The PDK used here is IHP SG13G2 with a modified .lib file: the timing, capacitance and power values were changed, while the .lef, .gds and wire RC files are unchanged. All results below are for the modified .lib, and differ from what the original PDK gives.

$ cat src/rtl/tube_pkg.sv
`default_nettype none
// ============================================================================
//  Module      : tube_pkg
//  Description : Shared constants for the single-clock Tube register block:
//                flag bit positions, register addresses, error-vector layout
//                and the value returned by a read of an empty FIFO.
//  Revision    : 1.0 - initial release
// ============================================================================
package tube_pkg;

    // Flag register bit positions (S is the set/clear selector, not stored)
    localparam int c_flag_q = 0;
    localparam int c_flag_i = 1;
    localparam int c_flag_j = 2;
    localparam int c_flag_m = 3;
    localparam int c_flag_v = 4;
    localparam int c_flag_p = 5;
    localparam int c_flag_t = 6;
    localparam int c_flag_s = 7;

    // Register map: even addresses are status, odd addresses are data
    localparam logic [2:0] c_addr_stat1 = 3'd0;
    localparam logic [2:0] c_addr_data1 = 3'd1;
    localparam logic [2:0] c_addr_stat2 = 3'd2;
    localparam logic [2:0] c_addr_data2 = 3'd3;
    localparam logic [2:0] c_addr_stat3 = 3'd4;
    localparam logic [2:0] c_addr_data3 = 3'd5;
    localparam logic [2:0] c_addr_stat4 = 3'd6;
    localparam logic [2:0] c_addr_data4 = 3'd7;

    // Error vector: host-side errors in the low nibble, parasite-side above
    localparam int c_err_host_lsb = 0;
    localparam int c_err_para_lsb = 4;

    // Data returned when popping an empty FIFO
    localparam logic [7:0] c_rd_empty = 8'hFF;

    // Clamp an occupancy to the six status bits
    function automatic logic [5:0] sat6(input int unsigned v);
        return (v > 32'd63) ? 6'h3F : v[5:0];
    endfunction

endpackage : tube_pkg
`default_nettype wire

$ cat src/rtl/tube_sync_fifo.sv
`default_nettype none
// ============================================================================
//  Module      : tube_sync_fifo
//  Description : Circular-buffer byte FIFO with registered occupancy count,
//                synchronous clear and a run-time capacity limit. Pointers
//                wrap at DEPTH, so non-power-of-two depths are supported.
//  Revision    : 1.0 - initial release
// ============================================================================
module tube_sync_fifo #(
    parameter  int DEPTH = 1,
    parameter  int WIDTH = 8,
    localparam int CW    = $clog2(DEPTH + 1),
    localparam int PW    = (DEPTH > 1) ? $clog2(DEPTH) : 1
) (
    input  logic             clk,
    input  logic             rst_b,
    input  logic             clr,
    input  logic [CW-1:0]    cap,
    input  logic             push,
    input  logic             pop,
    input  logic [WIDTH-1:0] din,
    output logic [WIDTH-1:0] dout,
    output logic             empty,
    output logic             full,
    output logic [CW-1:0]    count
);

    logic [WIDTH-1:0] r_mem [DEPTH];
    logic [PW-1:0]    r_wr;
    logic [PW-1:0]    r_rd;
    logic [CW-1:0]    r_count;
    logic             w_do_push;
    logic             w_do_pop;

    // Full compares against the live capacity, so shrinking the capacity
    // below the stored occupancy keeps the data and simply blocks writes.
    assign empty     = (r_count == '0);
    assign full      = (r_count >= cap);
    assign count     = r_count;
    assign dout      = r_mem[r_rd];
    assign w_do_push = push & ~full;
    assign w_do_pop  = pop & ~empty;

    function automatic logic [PW-1:0] next_ptr(input logic [PW-1:0] p);
        return (p == PW'(DEPTH - 1)) ? '0 : p + PW'(1);
    endfunction

    // Pointer and occupancy state; clear empties the FIFO and overrides traffic
    always_ff @(posedge clk or negedge rst_b) begin
        if (!rst_b) begin
            r_wr    <= '0;
            r_rd    <= '0;
            r_count <= '0;
        end else if (clr) begin
            r_wr    <= '0;
            r_rd    <= '0;
            r_count <= '0;
        end else begin
            if (w_do_push) r_wr <= next_ptr(r_wr);
            if (w_do_pop)  r_rd <= next_ptr(r_rd);
            case ({w_do_push, w_do_pop})
                2'b10:   r_count <= r_count + CW'(1);
                2'b01:   r_count <= r_count - CW'(1);
                default: r_count <= r_count;
            endcase
        end
    end

    // Storage array; contents are don't-care while the count says empty
    always_ff @(posedge clk) begin
        if (w_do_push && !clr) r_mem[r_wr] <= din;
    end

endmodule : tube_sync_fifo
`default_nettype wire

$ cat src/rtl/tube_sync.sv
`default_nettype none
// ============================================================================
//  Module      : tube_sync
//  Description : Single-clock Tube register block. Host and parasite buses,
//                each qualified by its own cycle enable on the common phi2,
//                exchange bytes through four bidirectional FIFO channels.
//                Adds occupancy readback and sticky overflow/underflow flags.
//  Revision    : 1.0 - initial release
// ============================================================================
module tube_sync
    import tube_pkg::*;
#(
    parameter int R1_PH_DEPTH = 24,
    parameter int DEPTH       = 1,
    parameter int R3_DEPTH    = 2,
    parameter int COUNT_EN    = 1
) (
    input  logic       phi2,
    input  logic       rst_b,
    input  logic       h_en,
    input  logic       h_cs_b,
    input  logic [2:0] h_addr,
    input  logic       h_rdnw,
    input  logic [7:0] h_data_in,
    output logic [7:0] h_data_out,
    output logic       h_irq_b,
    input  logic       p_en,
    input  logic       p_cs_b,
    input  logic [2:0] p_addr,
    input  logic       p_rdnw,
    input  logic [7:0] p_data_in,
    output logic [7:0] p_data_out,
    output logic       p_rst_b,
    output logic       p_nmi_b,
    output logic       p_irq_b,
    output logic [7:0] err
);

    logic       w_h_acc, w_p_acc;
    logic [1:0] w_h_ch, w_p_ch;
    logic [3:0] w_h_push, w_h_pop, w_p_push, w_p_pop;
    logic [3:0] w_ph_empty, w_ph_full, w_hp_empty, w_hp_full;
    logic [7:0] w_ph_dout [4];
    logic [7:0] w_hp_dout [4];
    logic [5:0] w_ph_occ  [4];
    logic [5:0] w_hp_occ  [4];
    logic [7:0] w_err_set;
    logic       w_flag_wr, w_soft, w_n_term;
    logic [6:0] r_flags;
    logic [5:0] r_pflags;
    logic [7:0] r_err;

    assign w_h_acc = h_en & ~h_cs_b;
    assign w_p_acc = p_en & ~p_cs_b;
    assign w_h_ch  = h_addr[2:1];
    assign w_p_ch  = p_addr[2:1];

    // Only the host may write the flags; parasite writes to addr 0 are dropped
    assign w_flag_wr = w_h_acc & ~h_rdnw & (h_addr == c_addr_stat1);

    // Soft reset also fires on the write that sets T so the FIFOs read
    // empty from the very next cycle rather than one cycle later.
    assign w_soft = r_flags[c_flag_t]
                  | (w_flag_wr & h_data_in[c_flag_s] & h_data_in[c_flag_t]);

    // Decode data-register accesses into per-channel push/pop strobes
    always_comb begin
        w_h_push = '0;
        w_h_pop  = '0;
        w_p_push = '0;
        w_p_pop  = '0;
        for (int k = 0; k < 4; k++) begin
            w_h_push[k] = w_h_acc & ~h_rdnw & h_addr[0] & (w_h_ch == 2'(k));
            w_h_pop[k]  = w_h_acc &  h_rdnw & h_addr[0] & (w_h_ch == 2'(k));
            w_p_push[k] = w_p_acc & ~p_rdnw & p_addr[0] & (w_p_ch == 2'(k));
            w_p_pop[k]  = w_p_acc &  p_rdnw & p_addr[0] & (w_p_ch == 2'(k));
        end
    end

    // One FIFO per direction per channel; channel 3 capacity follows V
    for (genvar k = 0; k < 4; k++) begin : g_ch
        localparam int PH_D  = (k == 0) ? R1_PH_DEPTH : ((k == 2) ? R3_DEPTH : DEPTH);
        localparam int HP_D  = (k == 2) ? R3_DEPTH : DEPTH;
        localparam int PH_CW = $clog2(PH_D + 1);
        localparam int HP_CW = $clog2(HP_D + 1);

        logic [PH_CW-1:0] ph_cap, ph_cnt;
        logic [HP_CW-1:0] hp_cap, hp_cnt;

        if (k == 2) begin : g_vmode
            assign ph_cap = r_flags[c_flag_v] ? PH_CW'(R3_DEPTH) : PH_CW'(1);
            assign hp_cap = r_flags[c_flag_v] ? HP_CW'(R3_DEPTH) : HP_CW'(1);
        end else begin : g_fixed
            assign ph_cap = PH_CW'(PH_D);
            assign hp_cap = HP_CW'(HP_D);
        end

        tube_sync_fifo #(.DEPTH(PH_D), .WIDTH(8)) u_ph (
            .clk   (phi2),
            .rst_b (rst_b),
            .clr   (w_soft),
            .cap   (ph_cap),
            .push  (w_p_push[k]),
            .pop   (w_h_pop[k]),
            .din   (p_data_in),
            .dout  (w_ph_dout[k]),
            .empty (w_ph_empty[k]),
            .full  (w_ph_full[k]),
            .count (ph_cnt)
        );

        tube_sync_fifo #(.DEPTH(HP_D), .WIDTH(8)) u_hp (
            .clk   (phi2),
            .rst_b (rst_b),
            .clr   (w_soft),
            .cap   (hp_cap),
            .push  (w_h_push[k]),
            .pop   (w_p_pop[k]),
            .din   (h_data_in),
            .dout  (w_hp_dout[k]),
            .empty (w_hp_empty[k]),
            .full  (w_hp_full[k]),
            .count (hp_cnt)
        );

        assign w_ph_occ[k] = sat6(32'(ph_cnt));
        assign w_hp_occ[k] = sat6(32'(hp_cnt));
    end

    // Overflow (push when full) and underflow (pop when empty) per side
    always_comb begin
        w_err_set = '0;
        for (int k = 0; k < 4; k++) begin
            w_err_set[c_err_host_lsb + k] = (w_h_push[k] & w_hp_full[k])
                                          | (w_h_pop[k]  & w_ph_empty[k]);
            w_err_set[c_err_para_lsb + k] = (w_p_push[k] & w_ph_full[k])
                                          | (w_p_pop[k]  & w_hp_empty[k]);
        end
    end

    // Flag register, delayed parasite copy and sticky error vector
    always_ff @(posedge phi2 or negedge rst_b) begin
        if (!rst_b) begin
            r_flags  <= '0;
            r_pflags <= '0;
            r_err    <= '0;
        end else begin
            if (w_flag_wr) begin
                for (int n = 0; n < 7; n++) begin
                    if (h_data_in[n]) r_flags[n] <= h_data_in[c_flag_s];
                end
            end
            r_pflags <= r_flags[5:0];
            r_err    <= w_soft ? 8'h00 : (r_err | w_err_set);
        end
    end

    // Channel 3 parasite "attention" term shared by NMI and addr-4 status
    assign w_n_term = w_ph_empty[2]
                    | (w_hp_occ[2] >= (r_flags[c_flag_v] ? 6'd2 : 6'd1));

    // Host read mux: data pops the inbound FIFO, status reports its state
    always_comb begin
        h_data_out = c_rd_empty;
        if (h_addr[0]) begin
            h_data_out = w_ph_empty[w_h_ch] ? c_rd_empty : w_ph_dout[w_h_ch];
        end else begin
            h_data_out[7] = ~w_ph_empty[w_h_ch];
            h_data_out[6] = ~w_hp_full[w_h_ch];
            if (w_h_ch == 2'd0)
                h_data_out[5:0] = r_flags[5:0];
            else
                h_data_out[5:0] = (COUNT_EN != 0) ? w_ph_occ[w_h_ch] : 6'h3F;
        end
    end

    // Parasite read mux; flags come from the one-cycle-delayed copy
    always_comb begin
        p_data_out = c_rd_empty;
        if (p_addr[0]) begin
            p_data_out = w_hp_empty[w_p_ch] ? c_rd_empty : w_hp_dout[w_p_ch];
        end else begin
            p_data_out[7] = (w_p_ch == 2'd2) ? w_n_term : ~w_hp_empty[w_p_ch];
            p_data_out[6] = ~w_ph_full[w_p_ch];
            if (w_p_ch == 2'd0)
                p_data_out[5:0] = r_pflags;
            else
                p_data_out[5:0] = (COUNT_EN != 0) ? w_hp_occ[w_p_ch] : 6'h3F;
        end
    end

    assign h_irq_b = ~(r_flags[c_flag_q] & ~w_ph_empty[3]);
    assign p_irq_b = ~((r_flags[c_flag_i] & ~w_hp_empty[0])
                     | (r_flags[c_flag_j] & ~w_hp_empty[3]));
    assign p_nmi_b = ~(r_flags[c_flag_m] & w_n_term);
    assign p_rst_b = ~r_flags[c_flag_p] & rst_b;
    assign err     = r_err;

endmodule : tube_sync
`default_nettype wire

$ cat config.mk
export PLATFORM = ihp-sg13g2
export DESIGN_NAME = tube_sync
export DESIGN_NICKNAME = d
export VERILOG_FILES = /design/src/rtl/tube_pkg.sv /design/src/rtl/tube_sync_fifo.sv /design/src/rtl/tube_sync.sv
export SDC_FILE = /design/constraint.sdc
export NUM_CORES = 1
export LEC_CHECK = 0
export BUFFER_PORTS_ARGS = -buffer_cell sg13g2_buf_2
export CAP_MARGIN = 10
export CORE_MARGIN = 20
export CORE_UTILIZATION = 45
export CTS_BUF_LIST = sg13g2_buf_8
export DETAILED_ROUTE_END_ITERATION = 8
export LIB_FILES = /design/modified/sg13g2_stdcell_typ_1p20V_25C.lib
export SYNTH_ARGS = -nofsm -noshare
export SYNTH_HDL_FRONTEND = slang
export SYNTH_SLANG_ARGS = --single-unit
export TNS_END_PERCENT = 20
$ cat constraint.sdc
create_clock -name phi2 -period 2.4 [get_ports phi2]
set_input_delay 0.24 -clock phi2 [delete_from_list [all_inputs] [get_ports phi2]]
set_output_delay 0.24 -clock phi2 [all_outputs]
set_load 0.01 [all_outputs]
$ cat ihp-sg13g2_excerpts/config.mk
# Some lines of ihp-sg13g2/config.mk
# The design's config.mk overrides what is set with ?=.
export DONT_USE_CELLS += \
sg13g2_lgcp_1 \
sg13g2_sighold \
sg13g2_slgcp_1 \
sg13g2_dfrbp_2
export CORE_MARGIN ?= 17.5
export PLACE_DENSITY ?= 0.65
export MIN_ROUTING_LAYER    ?= Metal2
export MAX_ROUTING_LAYER    ?= Metal5
$ cat ihp-sg13g2_excerpts/tech.lef
# Some lines of ihp-sg13g2/lef/sg13g2_tech.lef
LAYER Metal2
  TYPE ROUTING ;
  DIRECTION VERTICAL ;
  PITCH 0.48 ;
  WIDTH 0.20 ;
END Metal2
LAYER Metal3
  TYPE ROUTING ;
  DIRECTION HORIZONTAL ;
  PITCH 0.42 ;
  WIDTH 0.20 ;
END Metal3
LAYER Metal4
  TYPE ROUTING ;
  DIRECTION VERTICAL ;
  PITCH 0.48 ;
  WIDTH 0.20 ;
END Metal4
LAYER Metal5
  TYPE ROUTING ;
  DIRECTION HORIZONTAL ;
  PITCH 0.42 ;
  WIDTH 0.20 ;
END Metal5
# Some lines of ihp-sg13g2/lef/sg13g2_stdcell.lef
SITE CoreSite
  CLASS CORE ;
  SIZE 0.48 BY 3.78 ;
END CoreSite
$ cat ihp-sg13g2_excerpts/setRC.tcl
# Some lines of ihp-sg13g2/setRC.tcl
# Resistance in kohm and capacitance in pF, per um of wire. Final timing uses extracted values instead.
set_layer_rc -layer Metal2 -resistance 2.53519E-03 -capacitance 1.69121E-04
set_layer_rc -layer Metal3 -resistance 1.54329E-03 -capacitance 1.82832E-04
set_layer_rc -layer Metal4 -resistance 6.31424E-04 -capacitance 1.66454E-04
set_layer_rc -layer Metal5 -resistance 6.84051E-04 -capacitance 8.57431E-05
set_wire_rc -signal -resistance 2.07259E-03 -capacitance 1.73072E-04
set_wire_rc -clock -resistance 2.48603E-03 -capacitance 1.44812E-04
$ cat ihp-sg13g2_excerpts/modified/cells.lib
/* modified .lib: these are not the original PDK's values */
/* An excerpt, not the whole library; the values are the modified ones that the flow read. Cells:
   for some kinds of gate, the type with the most instances after synthesis. Some cells of the worst
   setup path after synthesis are included. Delay tables are given for some arcs of that path, cut
   to the rows and columns near its slews and loads. Of an arc's conditions, only those that set its
   delay on the path are kept. The other tables are samples, cut to their first index points.
   Everything else is left out. */
/* /design/modified/sg13g2_stdcell_typ_1p20V_25C.lib (modified) */
library (sg13g2_stdcell_typ_1p20V_25C) {
  delay_model : table_lookup;
  capacitive_load_unit (1,pf);
  leakage_power_unit : "1pW";
  time_unit : "1ns";
  voltage_unit : "1V";
  nom_voltage : 1.2;
  power_lut_template (POWER_7x7ds1) {
    variable_1 : input_transition_time;
    variable_2 : total_output_net_capacitance;
  }
  lu_table_template (TIMING_DELAY_7x7ds1) {
    variable_1 : input_net_transition;
    variable_2 : total_output_net_capacitance;
  }
  power_lut_template (passive_POWER_7x1ds1) {
    variable_1 : input_transition_time;
  }
  cell (sg13g2_a221oi_1) {
    area : 14.5152;
    pin (Y) {
      direction : "output";
      function : "!((A1*A2)+(B1*B2)+C1)";
      timing () {
        related_pin : "A2";
        timing_sense : negative_unate;
        timing_type : combinational;
        when : "(A1 * B1 * !B2 * !C1)";
        cell_rise (TIMING_DELAY_7x7ds1) {
          index_1 ("0.0186, 0.0966, 0.174");
          index_2 ("0.001, 0.0234, 0.039");
          values ( \
            "0.149462, 0.401032, 0.573941", \
            "0.187599, 0.440752, 0.613922", \
            "0.213507, 0.47026, 0.643706" \
          );
        }
      }
    }
    pin (A1) {
      direction : "input";
      capacitance : 0.00228424;
    }
    pin (A2) {
      direction : "input";
      capacitance : 0.0023119;
    }
    pin (B1) {
      direction : "input";
      capacitance : 0.00225189;
    }
    pin (B2) {
      direction : "input";
      capacitance : 0.00232585;
    }
    pin (C1) {
      direction : "input";
      capacitance : 0.00219904;
    }
  }
  cell (sg13g2_a22oi_1) {
    area : 10.8486;
    cell_leakage_power : 54.1574;
    pin (Y) {
      direction : "output";
      function : "!((A1*A2)+(B1*B2))";
    }
    pin (A1) {
      direction : "input";
      capacitance : 0.00238978;
    }
    pin (A2) {
      direction : "input";
      capacitance : 0.00238368;
    }
    pin (B1) {
      direction : "input";
      capacitance : 0.00233916;
    }
    pin (B2) {
      direction : "input";
      capacitance : 0.00232185;
    }
  }
  cell (sg13g2_and2_1) {
    area : 9.072;
    cell_leakage_power : 82.566;
    pin (X) {
      direction : "output";
      function : "(A*B)";
      timing () {
        related_pin : "A";
        timing_sense : positive_unate;
        timing_type : combinational;
        cell_rise (TIMING_DELAY_7x7ds1) {
          index_1 ("0.0186, 0.0966, 0.174");
          index_2 ("0.001, 0.0234, 0.039");
          values ( \
            "0.0908276, 0.185062, 0.244935", \
            "0.134927, 0.230496, 0.290265", \
            "0.163867, 0.260567, 0.320646" \
          );
        }
      }
    }
    pin (A) {
      direction : "input";
      capacitance : 0.00205947;
    }
    pin (B) {
      direction : "input";
      capacitance : 0.00205426;
    }
  }
  cell (sg13g2_buf_1) {
    area : 7.2576;
    cell_leakage_power : 67.2934;
    pin (X) {
      direction : "output";
      function : "A";
    }
    pin (A) {
      direction : "input";
      capacitance : 0.00185598;
    }
  }
  cell (sg13g2_buf_2) {
    area : 9.072;
    pin (X) {
      direction : "output";
      function : "A";
      timing () {
        related_pin : "A";
        timing_sense : positive_unate;
        timing_type : combinational;
        cell_rise (TIMING_DELAY_7x7ds1) {
          index_1 ("0.0186, 0.0966");
          index_2 ("0.001, 0.0468, 0.078, 0.1296");
          values ( \
            "0.0891486, 0.200661, 0.270248, 0.38465", \
            "0.148678, 0.26191, 0.33142, 0.445742" \
          );
        }
      }
    }
    pin (A) {
      direction : "input";
      capacitance : 0.00214779;
    }
  }
  cell (sg13g2_dfrbpq_1) {
    area : 48.9888;
    cell_leakage_power : 229.732;
    pin (Q) {
      direction : "output";
      function : "IQ";
      timing () {
        related_pin : "CLK";
        timing_sense : non_unate;
        timing_type : rising_edge;
        cell_rise (TIMING_DELAY_7x7ds1) {
          index_1 ("0.0186, 0.0966, 0.174");
          index_2 ("0.001, 0.0234");
          values ( \
            "0.175069, 0.248143", \
            "0.217149, 0.290866", \
            "0.245898, 0.31948" \
          );
        }
      }
    }
    pin (CLK) {
      direction : "input";
      capacitance : 0.00276968;
      internal_power () {
        rise_power (passive_POWER_7x1ds1) {
          index_1 ("0.0186, 0.0966, 0.174");
          values ( \
            "0.0110468, 0.0106605, 0.0106869" \
          );
        }
      }
    }
    pin (D) {
      direction : "input";
      capacitance : 0.00141962;
    }
    pin (RESET_B) {
      direction : "input";
      capacitance : 0.00508666;
    }
    ff (IQ,IQN) {
      clear : "RESET_B'";
      clocked_on : "CLK";
      next_state : "D";
    }
  }
  cell (sg13g2_inv_1) {
    area : 5.4432;
    cell_leakage_power : 21.4211;
    pin (Y) {
      direction : "output";
      function : "!(A)";
      timing () {
        related_pin : "A";
        timing_sense : negative_unate;
        timing_type : combinational;
        cell_rise (TIMING_DELAY_7x7ds1) {
          index_1 ("0.0186, 0.0966");
          index_2 ("0.001, 0.0234, 0.039");
          values ( \
            "0.0353713, 0.146023, 0.220396", \
            "0.0685134, 0.219092, 0.296428" \
          );
        }
      }
    }
    pin (A) {
      direction : "input";
      capacitance : 0.00295347;
    }
  }
  cell (sg13g2_mux2_1) {
    area : 18.144;
    cell_leakage_power : 96.0722;
    pin (X) {
      direction : "output";
      function : "(!S*A0)+(S*A1)";
      timing () {
        related_pin : "A1";
        timing_sense : positive_unate;
        timing_type : combinational;
        cell_fall (TIMING_DELAY_7x7ds1) {
          index_1 ("0.0186, 0.0966");
          index_2 ("0.001, 0.0234");
          values ( \
            "0.0882641, 0.156309", \
            "0.117094, 0.186038" \
          );
        }
      }
      internal_power () {
        related_pin : "S";
        rise_power (POWER_7x7ds1) {
          index_1 ("0.0186, 0.0966");
          index_2 ("0.001, 0.0234, 0.039");
          values ( \
            "0.00925831, 0.00964652, 0.00967457", \
            "0.00916514, 0.00953366, 0.00959323" \
          );
        }
      }
    }
    pin (A0) {
      direction : "input";
      capacitance : 0.00228005;
    }
    pin (A1) {
      direction : "input";
      capacitance : 0.00236538;
    }
    pin (S) {
      direction : "input";
      capacitance : 0.00414125;
    }
  }
  cell (sg13g2_nand2_1) {
    area : 7.2576;
    cell_leakage_power : 60.9342;
    pin (Y) {
      direction : "output";
      function : "!(A*B)";
      timing () {
        related_pin : "A";
        timing_sense : negative_unate;
        timing_type : combinational;
        cell_rise (TIMING_DELAY_7x7ds1) {
          index_1 ("0.0186, 0.0966, 0.174");
          index_2 ("0.001, 0.0234, 0.039");
          values ( \
            "0.0304421, 0.116393, 0.174329", \
            "0.0585655, 0.173547, 0.23355", \
            "0.0726003, 0.218833, 0.286002" \
          );
        }
      }
    }
    pin (A) {
      direction : "input";
      capacitance : 0.00219331;
    }
    pin (B) {
      direction : "input";
      capacitance : 0.00226337;
    }
  }
  cell (sg13g2_nor2_1) {
    area : 7.2576;
    cell_leakage_power : 35.6571;
    pin (Y) {
      direction : "output";
      function : "!(A+B)";
      timing () {
        related_pin : "A";
        timing_sense : negative_unate;
        timing_type : combinational;
        cell_rise (TIMING_DELAY_7x7ds1) {
          index_1 ("0.0186, 0.0966");
          index_2 ("0.001, 0.0234");
          values ( \
            "0.0385921, 0.159084", \
            "0.0603618, 0.187717" \
          );
        }
      }
    }
    pin (A) {
      direction : "input";
      capacitance : 0.00212848;
    }
    pin (B) {
      direction : "input";
      capacitance : 0.00204334;
    }
  }
  cell (sg13g2_o21ai_1) {
    area : 9.072;
    cell_leakage_power : 68.3856;
    pin (Y) {
      direction : "output";
      function : "!((A1+A2)*B1)";
      timing () {
        related_pin : "A2";
        timing_sense : negative_unate;
        timing_type : combinational;
        cell_fall (TIMING_DELAY_7x7ds1) {
          index_1 ("0.0186, 0.0966, 0.174");
          index_2 ("0.001, 0.0234");
          values ( \
            "0.0369631, 0.125653", \
            "0.0588117, 0.158617", \
            "0.070755, 0.185793" \
          );
        }
      }
      internal_power () {
        related_pin : "B1";
        rise_power (POWER_7x7ds1) {
          index_1 ("0.0186, 0.0966");
          index_2 ("0.001, 0.0234");
          values ( \
            "0.00205411, 0.00267701", \
            "0.00186809, 0.00239073" \
          );
        }
      }
    }
    pin (A1) {
      direction : "input";
      capacitance : 0.00236009;
    }
    pin (A2) {
      direction : "input";
      capacitance : 0.00233842;
    }
    pin (B1) {
      direction : "input";
      capacitance : 0.00224674;
    }
  }
  cell (sg13g2_or2_1) {
    area : 9.072;
    cell_leakage_power : 57.4475;
    pin (X) {
      direction : "output";
      function : "(A+B)";
      timing () {
        related_pin : "A";
        timing_sense : positive_unate;
        timing_type : combinational;
        cell_rise (TIMING_DELAY_7x7ds1) {
          index_1 ("0.0186, 0.0966");
          index_2 ("0.001, 0.0234, 0.039");
          values ( \
            "0.0772224, 0.167607, 0.22711", \
            "0.128137, 0.219238, 0.278814" \
          );
        }
      }
    }
    pin (A) {
      direction : "input";
      capacitance : 0.00219719;
    }
    pin (B) {
      direction : "input";
      capacitance : 0.00204444;
    }
  }
  cell (sg13g2_tiehi) {
    area : 7.2576;
    cell_leakage_power : 25.5491;
    pin (L_HI) {
      direction : "output";
      function : "1";
    }
  }
  cell (sg13g2_xnor2_1) {
    area : 14.5152;
    cell_leakage_power : 93.4882;
    pin (Y) {
      direction : "output";
      function : "!(A^B)";
      timing () {
        related_pin : "A";
        timing_sense : non_unate;
        timing_type : combinational;
        cell_rise (TIMING_DELAY_7x7ds1) {
          index_1 ("0.0186, 0.0966, 0.174");
          index_2 ("0.001, 0.0234");
          values ( \
            "0.084314, 0.288943", \
            "0.127004, 0.338804", \
            "0.153523, 0.381869" \
          );
        }
      }
    }
    pin (A) {
      direction : "input";
      capacitance : 0.00579044;
    }
    pin (B) {
      direction : "input";
      capacitance : 0.00524096;
    }
  }
}
The following results are with the modified .lib, not the original.
# The excerpt's cells in the synthesized netlist
[synth_cells_by_type]
columns = ["lib_cell", "count", "area_um2"]
rows = [
  ["dfrbpq_1", 313, 15333.5],
  ["mux2_1", 297, 5388.8],
  ["o21ai_1", 72, 653.2],
  ["buf_1", 69, 500.8],
  ["nand2_1", 55, 399.2],
  ["nor2_1", 51, 370.1],
  ["buf_2", 48, 435.5],
  ["a22oi_1", 31, 336.3],
  ["inv_1", 27, 147.0],
  ["a221oi_1", 13, 188.7],
  ["and2_1", 11, 99.8],
  ["or2_1", 11, 99.8],
  ["xnor2_1", 10, 145.2],
  ["tiehi", 1, 7.3],
  ["other types (20)", 250, 4133.2],
  ["total", 1259, 28238.1],
]

# Worst setup path after synthesis, arc by arc
# OpenSTA, ideal clock, no wires.
[synth_path_start]
kind = "register to output"
launch_clk_at_ns = 0.0000
[synth_arcs]
columns = ["lib_cell", "arc", "edge_in_out", "input_transition_ns", "load_pF", "cell_delay_ns"]
rows = [
  ["dfrbpq_1", "CLK -> Q", "rise -> rise", 0.0000, 0.0022, 0.1689],
  ["buf_2", "A -> X", "rise -> rise", 0.0243, 0.0395, 0.1873],
  ["buf_4", "A -> X", "rise -> rise", 0.1430, 0.0399, 0.2593],
  ["buf_2", "A -> X", "rise -> rise", 0.0958, 0.0579, 0.2861],
  ["mux4_1", "S0 -> X", "rise -> fall", 0.2017, 0.0023, 0.2467],
  ["mux2_1", "A1 -> X", "fall -> fall", 0.0355, 0.0023, 0.0984],
  ["a221oi_1", "A2 -> Y", "fall -> rise", 0.0305, 0.0025, 0.1718],
  ["o21ai_1", "A2 -> Y", "rise -> fall", 0.1324, 0.0100, 0.1073],
]
[synth_path_end]
arrival_time_ns = 1.5258
t_required_ns = 2.1600
path_slack_ns = 0.6342

The following results are with the modified .lib, not the original.
==> key figures <==
Run status
  • Outcome: finished, violations left
  • Failing checks: negative setup slack

Placement
  • Place WS: between 10 and 15 ps
  • GPL Wtd Cong: between 0.4 and 0.5
  • Cell Area, Placed: 30300 sq um
  • IO Port Bufs: 57
  • Final HPWL DP: between 30000 and 40000 um

Critical path
  • CP Max Fanout: 8
  • Startpoint Class: register
  • Crit. End Element: primary output
  • WP data required: ~2200 ps
  • Crit path DAT: ~2300 ps
  • Crit Path Category: reg2out

Synthesis
  • Seq/Total Area, Yosys: 0.543
  • Yosys cell types: 34
  • Leading area contributor after synthesis: dfrbpq_1
  • Post-Syn Instances: roughly 1300
  • Synth warnings: 1
  • Synth Cell Area: 28200 sq um
  • Syn_area_per_cell: roughly 22 sq um
  • Post-synth top area share: 0.543
  • Synth Register Bits: approximately 310
  • Area contributors post-synth: dfrbpq_1 54%, mux2_1 19%, mux4_1 6.1%, o21ai_1 2.3%, buf_1 1.8%

Timing
  • Worst slew pin tran: around 1000 ps
  • Fin crit period: 2560 ps
  • PnR worst setup slack: -163 ps
  • TNS Setup: -938 ps
  • Unrepaired setup endpoints after global routing: yes
  • Slew headroom: 0.599
  • Max-fanout violation count: 0
  • Max-slew violations: 0
  • Final setup viols: 7
  • Setup Skew: about 31 ps
  • Crit share post-route: 1.07
  • Final hold slack: just over 50 ps
  • Max Freq: between 300 and 400 MHz
  • Final Hold Fails: 0

Detailed routing
  • Drc violations: 0
  • Metal4 wire len: between 1000 and 1500 um
  • WL Metal2: ~27000 um
  • Metal3 Routed Length: roughly 25000 um
  • Drt total wl: 52400 um
  • Pre-Repair DR Iteration Count: 4
  • Wire length per cell: ~32 um
  • ANT nets after route: 0
  • DR iter-0 viols: 540
  • Total number of vias: approximately 10000
  • Vias per inst: just over 6

Global routing
  • First-pass GRT wire length: slightly below 80000 um
  • Total GRT Usage: 0.0805
  • Pin count of the biggest net entering global routing: 9
  • Vias in the first global route: approximately 11000
  • Initial antenna violation count: 0
  • Grt total ovfl: 0

Min path
  • Hold Path Class: in2reg

Clock network
  • Total CTS buffers: 49
  • TritonCTS Sinks: around 310
  • TritonCTS clock tree: built
  • Bufs on Longest Clock Path: 3
  • Worst-path clk slew: approximately 60 ps
  • H-tree levels: 3
  • Skew-Pair Late Insertion Delay: 500 ps
  • Root Buffer Master: buf_8

Final layout
  • Antenna cells: 0
  • Final net count: ~1700
  • Area grow syn2layout: 13.1%
  • Final Instance Area: approximately 32000 sq um
  • Share of layout cells above drive strength 1: 0.0991

Die
  • Starting Density: 0.460
  • Row count: 65
  • I/O pin count: 58
  • Die area: roughly 84000 sq um
  • Die X: 291 um
  • Core Region: 61400 sq um
  • Well Taps: 0
  • Chip height: a little under 300 um

Pwr
  • P per Cell Area: ~360 nW/um^2
  • Leak pwr: 903 nW
  • Max IR drop VDD: about 6.3 mV

Run
  • Max Cap Violations: 0
path summary, 6_finish.rpt:
kind	startpoint	to	slack, ps	cells past startpoint
setup reg to reg	r_flags[6]$_DFFE_PN0P_	g_ch[3].u_ph.r_mem[0][4]$_DFFE_PP_	330	5
max in group asynchronous	rst_b	g_ch[0].u_ph.r_rd[0]$_DFFE_PN0P_	1530	3
hold / removal	h_data_in[4]	g_ch[2].u_hp.r_mem[0][4]$_DFFE_PP_	50	2
min in group asynchronous	rst_b	r_flags[0]$_DFFE_PN0P_	390	2
hold reg to reg	r_flags[1]$_DFFE_PN0P_	r_pflags[1]$_DFF_PN0_	310	0
setup / recovery	g_ch[0].u_ph.r_rd[2]$_DFFE_PN0P_	h_data_out[1]	-160	9
where the power goes:
group | switching, W | total [W] | internal [W]
registers | 0.000143 | 0.00765 | 0.00750
clock network | 0.00125 | 0.00291 | 0.00166
logic | 0.000491 | 0.000957 | 0.000466
total | 0.00188 | 0.0115 | 0.00963
Yosys cell counts:
cell      count
a21o_1        6
a21oi_1      28
a221oi_1     13
a22oi_1      31
and2_1       11
and3_1        5
and4_1        1
buf_1        69
buf_16        3
buf_2        48
buf_4        15
buf_8         7
dfrbpq_1    313
inv_1        27
inv_2         1
mux2_1      297
mux4_1       45
nand2_1      55
nand2b_1     36
nand3_1      12
nand3b_1      6
nand4_1      22
nor2_1       51
nor2b_1      26
nor3_1       11
nor3_2        1
nor4_1        9
nor4_2        7
o21ai_1      72
or2_1        11
or4_1         3
tiehi         1
xnor2_1      10
xor2_1        6
cell usage in the layout, fill, tap and decap left out, drive strengths merged, types with 12 or more instances in the layout:
cell type	synthesis	layout
a21oi	28	28
mux4	45	45
nor3	12	12
nand4	22	22
dfrbpq	313	313
nor4	16	16
tiehi	1	264
nor2	51	51
nand3	12	12
o21ai	72	72
a221oi	13	13
nor2b	26	26
nand2b	36	36
buf	142	259
a22oi	31	31
nand2	55	55
inv	28	31
mux2	297	297
logic make-up after synthesis:
kind of cell / share of synthesized area
multiplexers: 0.252
flip-flops: 0.543
AND/OR/NAND/NOR: 0.0865
buffers and inverters: 0.0570
AO/OA/AOI/OAI: 0.0534
XOR/XNOR: 0.00822
other: 0.000257
cell type report:
type	instances	area, sq um
tie	264	1920
sequential	313	15300
timing repair buffer	213	2050
multi-input combinational	775	11300
fill	3294	29500
clock buffer	49	1160
clock inverter	3	21.8
inverter	28	156
layer usage:
metal,vias up,share of wire,GRT usage
Metal1,5280,-,-
Metal2,4733,0.51,0.191
Metal3,209,0.47,0.136
Metal4,0,0.024,0.000862
Metal5,-,0,0
through the flow:
stage	instances	utilization	power (W)
after floorplan	1522	-	0.00837
after global placement	1587	0.494	0.00868
after detailed placement	1587	0.494	0.00870
after CTS	1644	0.518	0.0115
after global routing	1645	0.520	0.0118
final	1645	0.520	0.0115
flip-flops by register name, indices dropped and copies added, names as in the netlist:
register and count:
g_ch.u_ph.r_mem 224, g_ch.u_hp.r_mem 40, g_ch.u_hp.r_wr 1, g_ch.u_hp.count 5, err 8, g_ch.u_hp.r_rd 1
g_ch.u_ph.count 9, r_flags 7, g_ch.u_ph.r_wr 6, r_pflags 6, g_ch.u_ph.r_rd 6
repair_timing:
action                                  in CTS  in global routing
hold endpoints to repair                     3                  4
endpoints found under the setup margin       8                 16
setup buffers                                3                  0
hold buffers                                 2                  1
resized for setup                           45                  7
pin swaps                                   11                  5
worst max-delay path, stage by stage, from the launching register on:
cell,delay (ps)
dfrbpq_2,320
buf_8,230
buf_2,190
nand2b_1,90
o21ai_1,60
a22oi_1,100
and3_1,190
a221oi_1,300
o21ai_1,160
buf_2,190
Note: power is estimated with default switching activity, not from simulation.
